`src/rtl/me_search_ctrl.sv`:
```
// Full-search motion-estimation sequencer: issues one SAD row command per dy,
// reduces each returned row to a running minimum and publishes the winning vector.
module me_search_ctrl #(
  parameter int SEARCH_R = 8,
  parameter int SAD_W    = 16
) (
  input  logic                        clk,
  input  logic                        rst,
  input  logic                        start_i,
  input  logic                        abort_i,
  output logic                        cmd_valid_o,
  input  logic                        cmd_ready_i,
  output logic [7:0]                  cmd_dy_o,
  input  logic                        sad_valid_i,
  input  logic [2*SEARCH_R*SAD_W-1:0] sad_results_i,
  output logic                        busy_o,
  output logic                        block_done_o,
  output logic [15:0]                 block_me_o,
  output logic [SAD_W-1:0]            best_sad_o,
  output logic                        err_o
);

  localparam int LANES = 2 * SEARCH_R;
  localparam logic signed [7:0] DY_FIRST = 8'(-SEARCH_R);
  localparam logic signed [7:0] DY_LAST  = 8'(SEARCH_R - 1);

  typedef enum logic [2:0] {S_IDLE, S_ISSUE, S_WAIT, S_REDUCE, S_DONE} state_t;

  state_t                   state_q, state_d;
  logic signed [7:0]        row_dy_q, row_dy_d;
  logic [LANES*SAD_W-1:0]   row_q;
  logic [SAD_W-1:0]         run_sad_q, run_sad_d;
  logic [7:0]               run_dx_q, run_dx_d;
  logic [7:0]               run_dy_q, run_dy_d;
  logic [15:0]              block_me_q, block_me_d;
  logic [SAD_W-1:0]         best_sad_q, best_sad_d;
  logic                     err_q, err_d;
  logic                     sample_row;
  logic [SAD_W-1:0]         row_min;
  logic [7:0]               min_idx;
  logic [7:0]               row_dx;
  logic                     take_row;

  // Strict compare while scanning upward keeps the lowest lane on a tie.
  always_comb begin
    row_min = row_q[SAD_W-1:0];
    min_idx = '0;
    for (int i = 1; i < LANES; i++) begin
      if (row_q[SAD_W*i +: SAD_W] < row_min) begin
        row_min = row_q[SAD_W*i +: SAD_W];
        min_idx = 8'(i);
      end
    end
  end

  assign row_dx   = min_idx - 8'(SEARCH_R);
  assign take_row = (row_dy_q == DY_FIRST) || (row_min < run_sad_q);

  always_comb begin
    // NOTE: every comb output gets a default first so no path infers a latch.
    state_d      = state_q;
    row_dy_d     = row_dy_q;
    run_sad_d    = run_sad_q;
    run_dx_d     = run_dx_q;
    run_dy_d     = run_dy_q;
    block_me_d   = block_me_q;
    best_sad_d   = best_sad_q;
    err_d        = err_q;
    sample_row   = 1'b0;
    cmd_valid_o  = 1'b0;
    block_done_o = 1'b0;

    case (state_q)
      S_IDLE: begin
        if (start_i && !abort_i) begin
          err_d    = 1'b0;
          row_dy_d = DY_FIRST;
          state_d  = S_ISSUE;
        end
      end
      S_ISSUE: begin
        cmd_valid_o = 1'b1;
        if (cmd_ready_i) state_d = S_WAIT;
      end
      S_WAIT: begin
        if (sad_valid_i) begin
          sample_row = 1'b1;
          state_d    = S_REDUCE;
        end
      end
      S_REDUCE: begin
        if (take_row) begin
          run_sad_d = row_min;
          run_dx_d  = row_dx;
          run_dy_d  = row_dy_q;
        end
        if (row_dy_q == DY_LAST) begin
          block_me_d = {run_dx_d, run_dy_d};
          best_sad_d = run_sad_d;
          state_d    = S_DONE;
        end else begin
          row_dy_d = row_dy_q + 8'sd1;
          state_d  = S_ISSUE;
        end
      end
      S_DONE: begin
        block_done_o = 1'b1;
        state_d      = S_IDLE;
      end
      default: state_d = S_IDLE;
    endcase

    if (sad_valid_i && state_q != S_WAIT) err_d = 1'b1;

    // Abort discards the pass without touching the published result.
    if (abort_i && state_q != S_IDLE) begin
      state_d    = S_IDLE;
      sample_row = 1'b0;
      block_me_d = block_me_q;
      best_sad_d = best_sad_q;
    end
  end

  // NOTE: sequential state uses non-blocking assignments so every register samples pre-edge values.
  always_ff @(posedge clk or posedge rst) begin
    if (rst) begin
      state_q    <= S_IDLE;
      row_dy_q   <= '0;
      run_sad_q  <= '0;
      run_dx_q   <= '0;
      run_dy_q   <= '0;
      block_me_q <= '0;
      best_sad_q <= '0;
      err_q      <= 1'b0;
    end else begin
      state_q    <= state_d;
      row_dy_q   <= row_dy_d;
      run_sad_q  <= run_sad_d;
      run_dx_q   <= run_dx_d;
      run_dy_q   <= run_dy_d;
      block_me_q <= block_me_d;
      best_sad_q <= best_sad_d;
      err_q      <= err_d;
    end
  end

  // NOTE: the row buffer is pure data, always written before it is read, so it carries no reset.
  always_ff @(posedge clk) begin
    if (sample_row) row_q <= sad_results_i;
  end

  assign cmd_dy_o   = cmd_valid_o ? row_dy_q : 8'h00;
  assign busy_o     = (state_q != S_IDLE);
  assign block_me_o = block_me_q;
  assign best_sad_o = best_sad_q;
  assign err_o      = err_q;

endmodule

```
`config.mk`:
```
export PLATFORM = ihp-sg13g2
export DESIGN_NAME = me_search_ctrl
export DESIGN_NICKNAME = d
export VERILOG_FILES = /design/src/rtl/me_search_ctrl.sv
export SDC_FILE = /design/constraint.sdc
export NUM_CORES = 1
export LEC_CHECK = 0
export BUFFER_PORTS_ARGS = -buffer_cell sg13g2_buf_1
export CORE_MARGIN = 25
export CORE_UTILIZATION = 40
export DETAILED_ROUTE_END_ITERATION = 16
export PLACE_DENSITY = 0.7
export SETUP_SLACK_MARGIN = 0.2
export SLEW_MARGIN = 5
export SYNTH_ARGS = -nofsm -noshare
export SYNTH_HDL_FRONTEND = slang
export SYNTH_SLANG_ARGS = --single-unit
```
`constraint.sdc`:
```
create_clock -name clk -period 12.2 [get_ports clk]
set_clock_uncertainty 0.1 [all_clocks]
set_input_delay 1.22 -clock clk [delete_from_list [all_inputs] [get_ports clk]]
set_output_delay 1.22 -clock clk [all_outputs]
set_load 0.02 [all_outputs]
```
==> results of run 1 <==
## cell usage after synthesis (all sizes together)
library cell / count
and2: 66
tiehi: 1
and3: 23
nand3b: 18
nand2: 280
or4: 21
o21ai: 314
a21o: 69
or3: 24
a22oi: 98
buf: 471
nor3: 90
nand2b: 70
xor2: 29
inv: 266
or2: 31
nor2b: 41
nand3: 92
a21oi: 224
nand4: 45
dfrbpq: 332
nor2: 263
mux2: 519
and4: 11
xnor2: 56
nor4: 31
a221oi: 108
## sequential cells by signal, indices dropped and copies added, names as in the netlist
| signal | count |
|---|---|
| run_sad_q | 16 |
| state_q | 3 |
| best_sad_o | 16 |
| err_o | 1 |
| run_dy_q | 8 |
| run_dx_q | 8 |
| row_dy_q | 8 |
| block_me_o | 16 |
| row_q | 256 |
## worst max-delay path by stage
stage | start | end | slack [ps] | depth (start not counted)
floorplan | row_q[0] | best_sad_o[5] | -830 | 111
global placement | row_q[18] | run_dy_q[1] | -1540 | 92
detailed placement | row_q[18] | run_dy_q[7] | -1880 | 97
CTS | row_q[0] | run_dy_q[0] | -1400 | 97
global route | row_q[0] | run_dy_q[0] | -2830 | 104
finish | row_q[0] | best_sad_o[8] | -1890 | 109
## per-layer routing
metal | global-route usage, % | share of wire [%] | vias to the layer above | wire length (um)
Metal4 | 0.294 | 4.8 | 21 | 6090
Metal2 | 23.3 | 52 | 12900 | 65900
Metal3 | 14.9 | 43 | 945 | 55300
Metal1 | - | - | 14600 | -
Metal5 | 0 | 0.30 | - | 378
## layout make-up
| cell class | instances | area (um^2) | share of cell area, % |
|---|---|---|---|
| Sequential cell | 332 | 16300 | 26.4 |
| Timing Repair Buffer | 1286 | 10300 | 16.7 |
| Clock inverter | 1 | 10.9 | 0.0176 |
| Tie cell | 256 | 1860 | 3.01 |
| Inverter | 266 | 1470 | 2.38 |
| Multi-Input combinational cell | 2523 | 29200 | 47.3 |
| Clock buffer | 57 | 2590 | 4.19 |
## worst min-delay path, delay by kind of cell, from the launching register on
kind | cells | cell delay, ps
flip-flops | 1 | 180
AND/OR/NAND/NOR | 1 | 40
AO/OA/AOI/OAI | 1 | 40
## stage by stage
step | area, um^2 | instances
after global placement | 57600 | 4539
after CTS | 61100 | 4675
after global routing | 61700 | 4721
after floorplan | 54300 | 3848
final | 61700 | 4721
after detailed placement | 57600 | 4539
## repair_timing
action / 4_1_cts / 5_1_grt
endpoints found under the setup margin: 63 / 63
pin swaps: 74 / 115
hold buffers: 0 / 0
setup buffers: 78 / 46
gates resized for setup: 59 / 52
hold endpoints to repair: 0 / 0
## cells by family (layout without fill, tap and decap cells)
| group | count (synthesis) | after routing | synth area share (%) |
|---|---|---|---|
| buf+inv | 737 | 1610 | 13.7 |
| other cells | 1 | 256 | 0.0138 |
| simple gates | 1106 | 1106 | 18.7 |
| flops | 332 | 332 | 31.0 |
| mux | 519 | 519 | 18.0 |
| xor+xnor | 85 | 85 | 2.35 |
| compound gates | 813 | 813 | 16.2 |
==> out/results.txt, run 1 <==
The sort of element at the end of the critical path was a flop. In the routed design, unresolved DRC markers number 0. The first global-routing pass estimated 192 mm of wire. The largest total area in the synthesized netlist belongs to dfrbpq_1.

The cell repeated most along the worst path is a221oi_1. The actual transition at the worst max-transition pin works out to 422 ps. The type of the worst setup path is reg -> reg.

Together, buffers and inverters on the worst path number 33. The clock slew at the register clock pins of the worst setup and hold paths works out to 30 ps. The startpoint identified for the worst register-to-register timing path is row_q[0]. The worst setup slack after layout is -1890 ps, and the sum of routed wire length over all layers is 128 mm. Once detail routing completed, the nets flagged for antenna violations numbered 0. The synthesized design devotes to its leading area cell type 31.0% of total area. Ranked by total cell area, the synthesized netlist is headed by dfrbpq_1 31%, mux2_1 18%, o21ai_1 5.4%. Before CTS, the worst setup slack after placement is -1880 ps.

The largest stage delay on the critical path is 220 ps, and the H-tree depth is 3. The number of different library cells used by synthesis comes to 45. The via density per instance came out at 6.04.

The worst hold path was traced through 2 stages. The share of the Yosys chip area taken by registers is 31.0%. The clock insertion delay at the later pin of the skew report is 300 ps. The iteration count of the initial detailed-routing pass was 5. The initial antenna violation count is 5. The worst min-delay path endpoint is best_sad_o[11].

The top cell types in the final layout, fill and taps aside, are 1,147 x buf_1, 506 x mux2_1, 330 x dfrbpq_1. Summing every instance area after synthesis gives 52,400 um^2. The routed layout has 28.5k vias.

The total overflow left after global routing is 0. The run gives 9.42% as the overall global routing resource usage. In this run the critical register-to-register path is captured at best_sad_o[8]. Static timing analysis puts the maximum clock frequency at 0.0710 GHz. For this run, the share of the core covered by cells in the final layout is 47.6%.

Of the cells placed in the final design, the portion with a size suffix greater than 1 is 6.93%. The startpoint of the lowest-slack hold path was best_sad_o[11]. The floorplan step defined a core boundary enclosing 130,000 um^2. The number of max-fanout violations in the final report was 0. The run finished, with violations left.

The checks that failed: negative setup slack. The worst hold path belongs to the class reg -> reg. The final number of max-transition violations was 0. Most common library cell in the layout ignoring fill and taps: buf_1. The worst slew slack as a fraction of its limit is 83.2%, and the worst reg-to-reg path cell count is 109. The tools report the floorplan row count as 95. Compared with the post-synthesis result, the final layout area differs by 17.7%.

Max-cap violations in this run came to 0. The well-tap cell count came out at 0. The total of warnings raised by yosys came out at 1. The tree is rooted in a buf_16. For the pin count of the biggest net entering global routing, the log shows 9. The largest fanout on the critical path works out to 8.

Setup repair after global routing could not meet its margin everywhere. For this configuration, the core starts out at a cell density of 40.4%. On the final layout, the worst hold slack is 191 ps. The tools report the setup slack of the most critical reg-to-reg path as -1890 ps.

Number of global-route vias before repair: 27.6k. The kind of cell with the highest combined delay along the critical path is compound AO/OA/AOI/OAI gates. At the end of the flow, the number of nets in the layout was 4,978.

306 I/O pins were placed. The count of buffers added on input and output ports is 305. Summed over all nets, the half-perimeter wirelength after detailed placement is 105 mm. After layout, the minimum clock period comes to 14,090 ps. Counting every instance in the synthesized netlist gives 3,593. The congestion estimate from routability-driven global placement came to 0.551.

Data on the critical path arrives at its endpoint at 14,160 ps. The run gives 0 as the antenna diode count. The required arrival time at the worst endpoint came out at 12,270 ps. Setup violations remaining at the end of the flow were counted as 63. The kind of start point of the critical path was a flop. The longest clock path from root to sink contains 3 buffers.

The sum of negative setup slack is -115,970 ps. Slowest library cell on the worst path: a221oi_1. The synthesized area per cell was 14.6 um^2; the die outline area was 170,000 um^2. Counting every sink on the clock net gives 332. The die is 412 um tall.

The final count of hold timing violations was 0. After detailed routing, the average wire length per cell comes to 27.0 um. The post-synthesis sequential element count is 332.

The first-iteration detailed-routing DRC count was 1,770. Dividing the final minimum period by the clock period gives 115%. Fill cells in the final layout number 7,809. TritonCTS created 51 clock buffers.

TritonCTS built the clock tree. The floorplan step set the die width to 412 um.
Power of run 1 is not shown: default switching activity piles up to over one toggle a cycle in this logic, so the estimate is an artifact.
==> run 2, diff against run 1 <==
--- a/config.mk
+++ b/config.mk
@@ -9,7 +9,7 @@
 export CORE_MARGIN = 25
 export CORE_UTILIZATION = 40
 export DETAILED_ROUTE_END_ITERATION = 16
-export PLACE_DENSITY = 0.7
+export PLACE_DENSITY = 0.61
 export SETUP_SLACK_MARGIN = 0.2
 export SLEW_MARGIN = 5
 export SYNTH_ARGS = -nofsm -noshare
==> run 2 against run 1 <==
  * The run still ends with negative setup slack unresolved
  * Flip-flop and latch count stayed put
  * Count of clock-buffer cells in the layout unchanged
  * Wire length rose by 1.1%
  * Die area did not move
  * Via count shrank 1.7%
  * Core utilization is 0.064 points higher
  * Largest cell class unchanged
  * Highest routed layer unchanged
==> out/results.txt, run 2 (synthesized netlist as in run 1, its figures left out) <==
The flow ran to the end, but the final reports show violations. The checks that failed: negative setup slack. Leaving out fill and tap cells, the most frequent cell in the layout is buf_1. The maximum clock insertion buffer count is 3 (unchanged). The tools report the worst setup slack after layout as -1860 ps (+25.6 ps). The sort of element at the end of the critical path is a flop. The library cells used most frequently in the layout, excluding fill and tap cells, are 1,145 x buf_1, 505 x mux2_1, 330 x dfrbpq_1. Initial antenna violation count: 2 (-3). The tools report the number of global-route vias before repair as 28.2k (+2.0%).

For the number of max-fanout violations in the final report, the log shows 0 (unchanged). The largest stage delay on the critical path was 260 ps (+40 ps); the data arrival time of the critical path was 14,130 ps (-30 ps). The kind of cell adding the most delay to the critical path was compound AO/OA/AOI/OAI gates. Fill cell total of the finished layout: 7,954 (+1.9%).

The logs give 0.0711 GHz (+0.18%) for the maximum operating frequency and 40.4% (unchanged) for the initial core utilization. row_q holds more flip-flops than any other register. The number of CTS-inserted buffers is 51 (unchanged), and the final worst-path cycle share is 115% (-0.21 points).

The layout cell share with drive strength beyond 1 works out to 7.10% (+0.17 points). The residual overflow from global routing came out at 0 (unchanged). Compared with the post-synthesis result, the final layout area differs by 17.9%. The run gives 81.0% (-2.2 points) as the worst slew slack as a fraction of its limit. Clock slew at the register clock pins of the worst setup and hold paths: 30 ps (about the same). The quantity of I/O buffers inserted on ports is 305 (unchanged), and the finished layout cell area is 61,800 um^2 (+0.14%). The final count of hold timing violations was 0 (unchanged).

The pin count of the biggest net entering global routing came out at 9 (unchanged). The actual transition at the worst max-transition pin works out to 477 ps (+54.4 ps). The run gives 4,991 (+0.26%) as the layout net count. The die outline area was 170,000 um^2 (unchanged); the iteration count of the initial detailed-routing pass was 5 (unchanged). The tree is rooted in a buf_16. The run gives 306 (unchanged) as the boundary pin count. The wire length per cell was 27.3 um (+0.84%). For the post-cts hold buffer count, the log shows 0 (unchanged). Largest fanout on the critical path: 8 (unchanged).

Number of flip-flops under the largest register name: 256 (unchanged). The via density per instance is 5.92 (-1.9%). The clock insertion delay at the later pin of the skew report was 300 ps (about the same). The detailed-placement wirelength estimate is 106 mm (+0.84%). The first-iteration detailed-routing DRC count came out at 1,720 (-2.8%). The overall die width was 412 um (unchanged); the sum of negative setup slack was -114,400 ps (+1570 ps). Minimum clock period: 14,060 ps (-25.6 ps). The type of the worst setup path was reg -> reg. Number of sinks on the clock net: 332 (unchanged). The post-route antenna net violation count came out at 0 (unchanged). The buffering stage count on the worst path with inverters included was 35 (+6.1%). The vertical extent of the die came out at 412 um (unchanged). Overall global routing resource usage: 9.61% (+0.19 points). TritonCTS built the clock tree. The sum of routed wire length over all layers was 129 mm (+1.1%); the H-tree depth was 3 (unchanged). The last weighted congestion value of the routability-driven placer is 0.536 (-2.7%). The first-pass GRT wire length is 195 mm (+1.9%). The tools report the total number of vias as 28.0k (-1.7%). For the post-place instance area, the log shows 57,900 um^2 (+0.52%). For the final number of max-transition violations, the log shows 0 (unchanged).

The tools report the kind of start point of the critical path as a flop. The number of failing setup endpoints in the final timing report was 63 (unchanged). Setup repair after global routing could not meet its margin everywhere. The number of max-cap violations came out at 0 (unchanged).

Antenna diode count: 0 (unchanged). Among all stages on the critical path, the largest delay is contributed by or4_1. The well-tap cell count came out at 0 (unchanged). The tools report the area of the core region as 130,000 um^2 (unchanged). The class of the tightest hold or removal check was reg -> reg.

The number of DRC violations after detailed routing was 0 (unchanged); the required arrival time at the worst endpoint was 12,270 ps (about the same). The floorplan row count is 95 (unchanged).
[run 2: cell types whose count changed in the layout (fill, tap and decap cells not counted), moves of 3 or more]
cell and delta:
buf_2 +9, buf_4 +9, nand2_1 +9, nand2_2 -9
a21oi_1 +3, a21oi_2 -3, nor2_1 -3, nor2_2 +3
nor4_1 -3, nor4_2 +3
[run 2: metrics by stage]
step           setup WS, ps  utilization (%)  hold WS (ps)  cells
6_report              -1860             47.6           184   4734
2_1_floorplan          -826                -           167   3848
5_1_grt               -2810             47.6           218   4734
4_1_cts               -1500             47.3           190   4704
3_5_place_dp          -1900             44.6           183   4585
3_3_place_gp          -1650             44.6           175   4585
[run 2: routing by layer]
| layer | track usage, % | part of all wire (%) | wire length (um) | up-vias |
|---|---|---|---|---|
| Metal2 | 23.6 | 52 | 66800 | 12600 |
| Metal5 | 0 | 0.066 | 85 | - |
| Metal3 | 15.4 | 44 | 57000 | 790 |
| Metal4 | 0.218 | 4.1 | 5310 | 13 |
| Metal1 | - | - | - | 14600 |
[run 2: final cells by class]
class | instances | area, um^2 | share of cell area, %
Timing Repair Buffer | 1299 | 10400 | 16.8
Clock inverter | 1 | 10.9 | 0.0176
Clock buffer | 57 | 2590 | 4.18
Inverter | 266 | 1470 | 2.38
Multi-Input combinational cell | 2523 | 29200 | 47.3
Tie cell | 256 | 1860 | 3.01
Sequential cell | 332 | 16300 | 26.3
[run 2: final timing paths]
check	startpoint	cells past startpoint	slack, ps	endpoint
setup / recovery	row_q[0]	109	-1860	run_sad_q[1]
hold / removal	best_sad_o[12]	2	180	best_sad_o[12]
setup reg to reg	row_q[0]	109	-1860	run_sad_q[1]
hold reg to reg	best_sad_o[12]	2	180	best_sad_o[12]
max in group asynchronous	rst	6	9920	block_me_o[15]
min in group asynchronous	rst	2	1120	block_me_o[0]
[run 2: worst reg2reg max path, delay by kind of cell (launching register included)]
kind | cells | stage delay [ps]
simple gates | 24 | 3340
flops | 1 | 180
compound gates | 43 | 5560
mux | 7 | 1200
buf+inv | 35 | 3560
[run 2: what timing repair did]
item	4_1_cts	5_1_grt
gates cloned	0	0
setup buffers	61	30
pin swaps	74	63
setup endpoints to repair	63	63
resized for setup	83	29
Power of run 2 is left out for the same reason.
==> run 3, diff against run 2 <==
--- a/config.mk
+++ b/config.mk
@@ -7,9 +7,9 @@
 export LEC_CHECK = 0
 export BUFFER_PORTS_ARGS = -buffer_cell sg13g2_buf_1
 export CORE_MARGIN = 25
-export CORE_UTILIZATION = 40
+export CORE_UTILIZATION = 56
 export DETAILED_ROUTE_END_ITERATION = 16
-export PLACE_DENSITY = 0.61
+export PLACE_DENSITY = 0.81
 export SETUP_SLACK_MARGIN = 0.2
 export SLEW_MARGIN = 5
 export SYNTH_ARGS = -nofsm -noshare
==> constraint.sdc (replaced) <==
create_clock -name clk -period 12.2 [get_ports clk]
set_clock_uncertainty 0.1 [all_clocks]
set_input_delay 1.22 -clock clk [delete_from_list [all_inputs] [get_ports clk]]
set_output_delay 1.22 -clock clk [all_outputs]
set_load 0.01 [all_outputs]
==> run 3 against run 2 <==
  * The run still ends with negative setup slack unresolved
  * Core utilization increased by 20 points
  * Wire length increased by 3.9%
  * Die area decreased by 25%
  * Sequential share of layout area decreased by 0.21 points
  * Largest cell class unchanged
  * Setup slack got worse by 340 ps
  * Cell area increased by 0.83%
  * First-iteration DRC count increased by 40%
  * Cell count increased by 0.95%
==> out/results.txt, run 3 (synthesized netlist as in run 1, its figures left out) <==
The run finished, with violations left. The final reports fail on negative setup slack. The logs give 5,035 (+0.88%) for the layout net count and 92,300 um^2 (-29%) for the area of the core region.

The final count of hold timing violations came out at 0 (unchanged). The actual transition at the worst max-transition pin is 456 ps (-21.1 ps), and the sum of routed wire length over all layers is 134 mm (+3.9%). The number of flip-flops under the largest register name works out to 256 (unchanged).

The kind of cell adding the most delay to the critical path is compound AO/OA/AOI/OAI gates. The detailed-placement wirelength estimate is 105 mm (-1.3%), and the data arrival time of the critical path is 14,470 ps (+340 ps). End-of-flow core utilization: 67.5% (+20 points).

The wire length per cell was 28.1 um (+2.9%). The worst setup path is captured at a flop. Setup repair after global routing could not meet its margin everywhere.

The type of the worst setup path is reg -> reg. The antenna diode count came out at 0 (unchanged). The tools report the iteration count of the initial detailed-routing pass as 5 (unchanged). The vertical extent of the die is 356 um (-14%). The slowest stage of the critical path is the a221oi_1 cell. The register with the most flip-flops is row_q. For the sum of Metal4 wire segment lengths after detailed routing, the log shows 9.18 mm (+73%).

The tools report the sum of negative setup slack as -134,680 ps (-20,280 ps). The first-pass GRT wire length is 201 mm (+3.0%). The overall global routing resource usage is 13.3% (+3.7 points), and the pin count of the biggest net entering global routing is 9 (unchanged). The largest stage delay on the critical path was 230 ps (-30 ps); the finished layout cell area was 62,300 um^2 (+0.83%). The post-route antenna net violation count is 0 (unchanged), and the fill cell total of the finished layout is 4,363 (-45%).

The relative area change from synthesis to final layout works out to 18.9%. The H-tree depth came out at 3 (unchanged). The most critical setup path has its startpoint at row_q[2].

The number of CTS-inserted buffers is 51 (unchanged). The final worst-path cycle share is 118% (+2.8 points), and the number of global-route vias before repair is 28.4k (+0.84%). Footprint of the multi-input gates: 29,200 um^2 (+0.14%). The CTS root buffer was buf_16. The buffering stage count on the worst path with inverters included was 34 (-2.9%); the largest fanout on the critical path was 8 (unchanged). The boundary pin count was 306 (unchanged); the layout cell share with drive strength beyond 1 was 7.39% (+0.29 points).

The cell repeated most along the worst path was buf_1. The total number of vias was 30.0k (+7.0%); the required arrival time at the worst endpoint was 12,270 ps (about the same). The logs give 62.0 mm (+8.9%) for the Metal3 wirelength from detailed routing and 4,779 (+0.95%) for the count of non-filler cells in the finished layout. The tools report the clock insertion delay at the later pin of the skew report as 300 ps (about the same). TritonCTS built the clock tree. The maximum operating frequency was 0.0694 GHz (-2.4%); the overall die width was 356 um (-14%). For the die outline area, the log shows 127,000 um^2 (-25%). The run gives 0.578 (+7.8%) as the last weighted congestion value of the routability-driven placer. The library cell used most frequently in the layout, excluding fill and tap cells, is buf_1. The post-place instance area came out at 57,700 um^2 (-0.30%).

The logs give 0 (-2) for the initial antenna violation count and 62.6 mm (-6.2%) for the Metal2 layer wirelength in the final routing. The initial core utilization was 56.8% (+16 points). The number of max-fanout violations in the final report was 0 (unchanged). The number of DRC violations after detailed routing was 0 (unchanged). The worst setup slack after layout is -2200 ps (-341 ps). The quantity of I/O buffers inserted on ports was 305 (unchanged). For the well-tap cell count, the log shows 0 (unchanged). The number of failing setup endpoints in the final timing report came out at 63 (unchanged). Number of gates on the worst path with buffers counted: 110 (+0.92%). The first-iteration detailed-routing DRC count was 2,408 (+40%); the maximum clock insertion buffer count was 3 (unchanged). The final number of max-transition violations was 0 (unchanged). The residual overflow from global routing is 0 (unchanged).

The worst reg-to-reg path cell count is 110 (+0.92%). Number of max-cap violations: 0 (unchanged). STA classifies the critical path startpoint as a flop. In this run the most critical hold path is launched from best_sad_o[12].

The clock slew at the register clock pins of the worst setup and hold paths came out at 30 ps (about the same). Number of sinks on the clock net: 332 (unchanged). The setup slack of the most critical reg-to-reg path was -2200 ps (-340 ps).

The class of the tightest hold or removal check is reg -> reg. The worst register-to-register path ends at block_me_o[9]. The most critical setup path has its endpoint at block_me_o[9]. The via density per instance was 6.27 (+6.0%).

The library cells used most frequently in the layout, excluding fill and tap cells, are 1,186 x buf_1, 505 x mux2_1, 326 x dfrbpq_1. The sequential cell area came out at 16,300 um^2 (about the same). The run gives 81.8% (+0.84 points) as the worst slew slack as a fraction of its limit.

Minimum clock period: 14,400 ps (+341 ps). The highest layer touched by signal routing is Metal5. The startpoint identified for the worst register-to-register timing path is row_q[2]. The floorplan row count came out at 80 (-16%). The run gives 4,561 (-0.52%) as the placed instance count.
==> run 3: cell count changes in the layout (fill, tap and decap cells not counted), sizes merged <==
cell,delta
buf,+45
==> run 3: how the worst min path moves through the flow <==
stage	to	slack [ps]	cells past startpoint
floorplan	block_me_o[3]	170	2
global placement	block_me_o[5]	180	2
detailed placement	best_sad_o[12]	180	2
CTS	best_sad_o[12]	190	2
global route	best_sad_o[12]	220	2
finish	best_sad_o[12]	190	2
==> run 3: metrics by stage <==
step | setup WS (ps) | hold WS (ps)
after floorplan | -826 | 167
after global placement | -1440 | 176
after detailed placement | -1840 | 181
after CTS | -1530 | 187
after global routing | -3000 | 218
final | -2200 | 186
==> run 3: area by class of cell <==
class                      instances  share of cell area [%]
tie                              256                    2.98
clock inverter                     1                 0.00873
timing repair buffer            1343                    17.4
inverter                         266                    2.36
sequential                       332                    26.1
clock buffer                      58                    4.19
multi-input combinational       2523                    46.9
==> run 3: per-layer routing <==
| layer | track usage [%] | up-vias |
|---|---|---|
| Metal3 | 22.3 | 1626 |
| Metal5 | 0 | - |
| Metal2 | 31.3 | 13600 |
| Metal1 | - | 14700 |
| Metal4 | 0.531 | 37 |
==> run 3: what timing repair did <==
item | in CTS | in global routing
hold buffers | 0 | 0
resized for setup | 85 | 64
setup endpoints to repair | 63 | 63
pin swaps | 102 | 102
setup buffers | 105 | 54
==> run 3: worst register-to-register path, delay by kind of cell (launching register included) <==
family,cells,stage delay (ps)
mux,9,1520
simple gates,24,3180
compound gates,42,5560
buf+inv,34,3590
xor+xnor,1,110
flops,1,200
Power of run 3 is left out for the same reason.
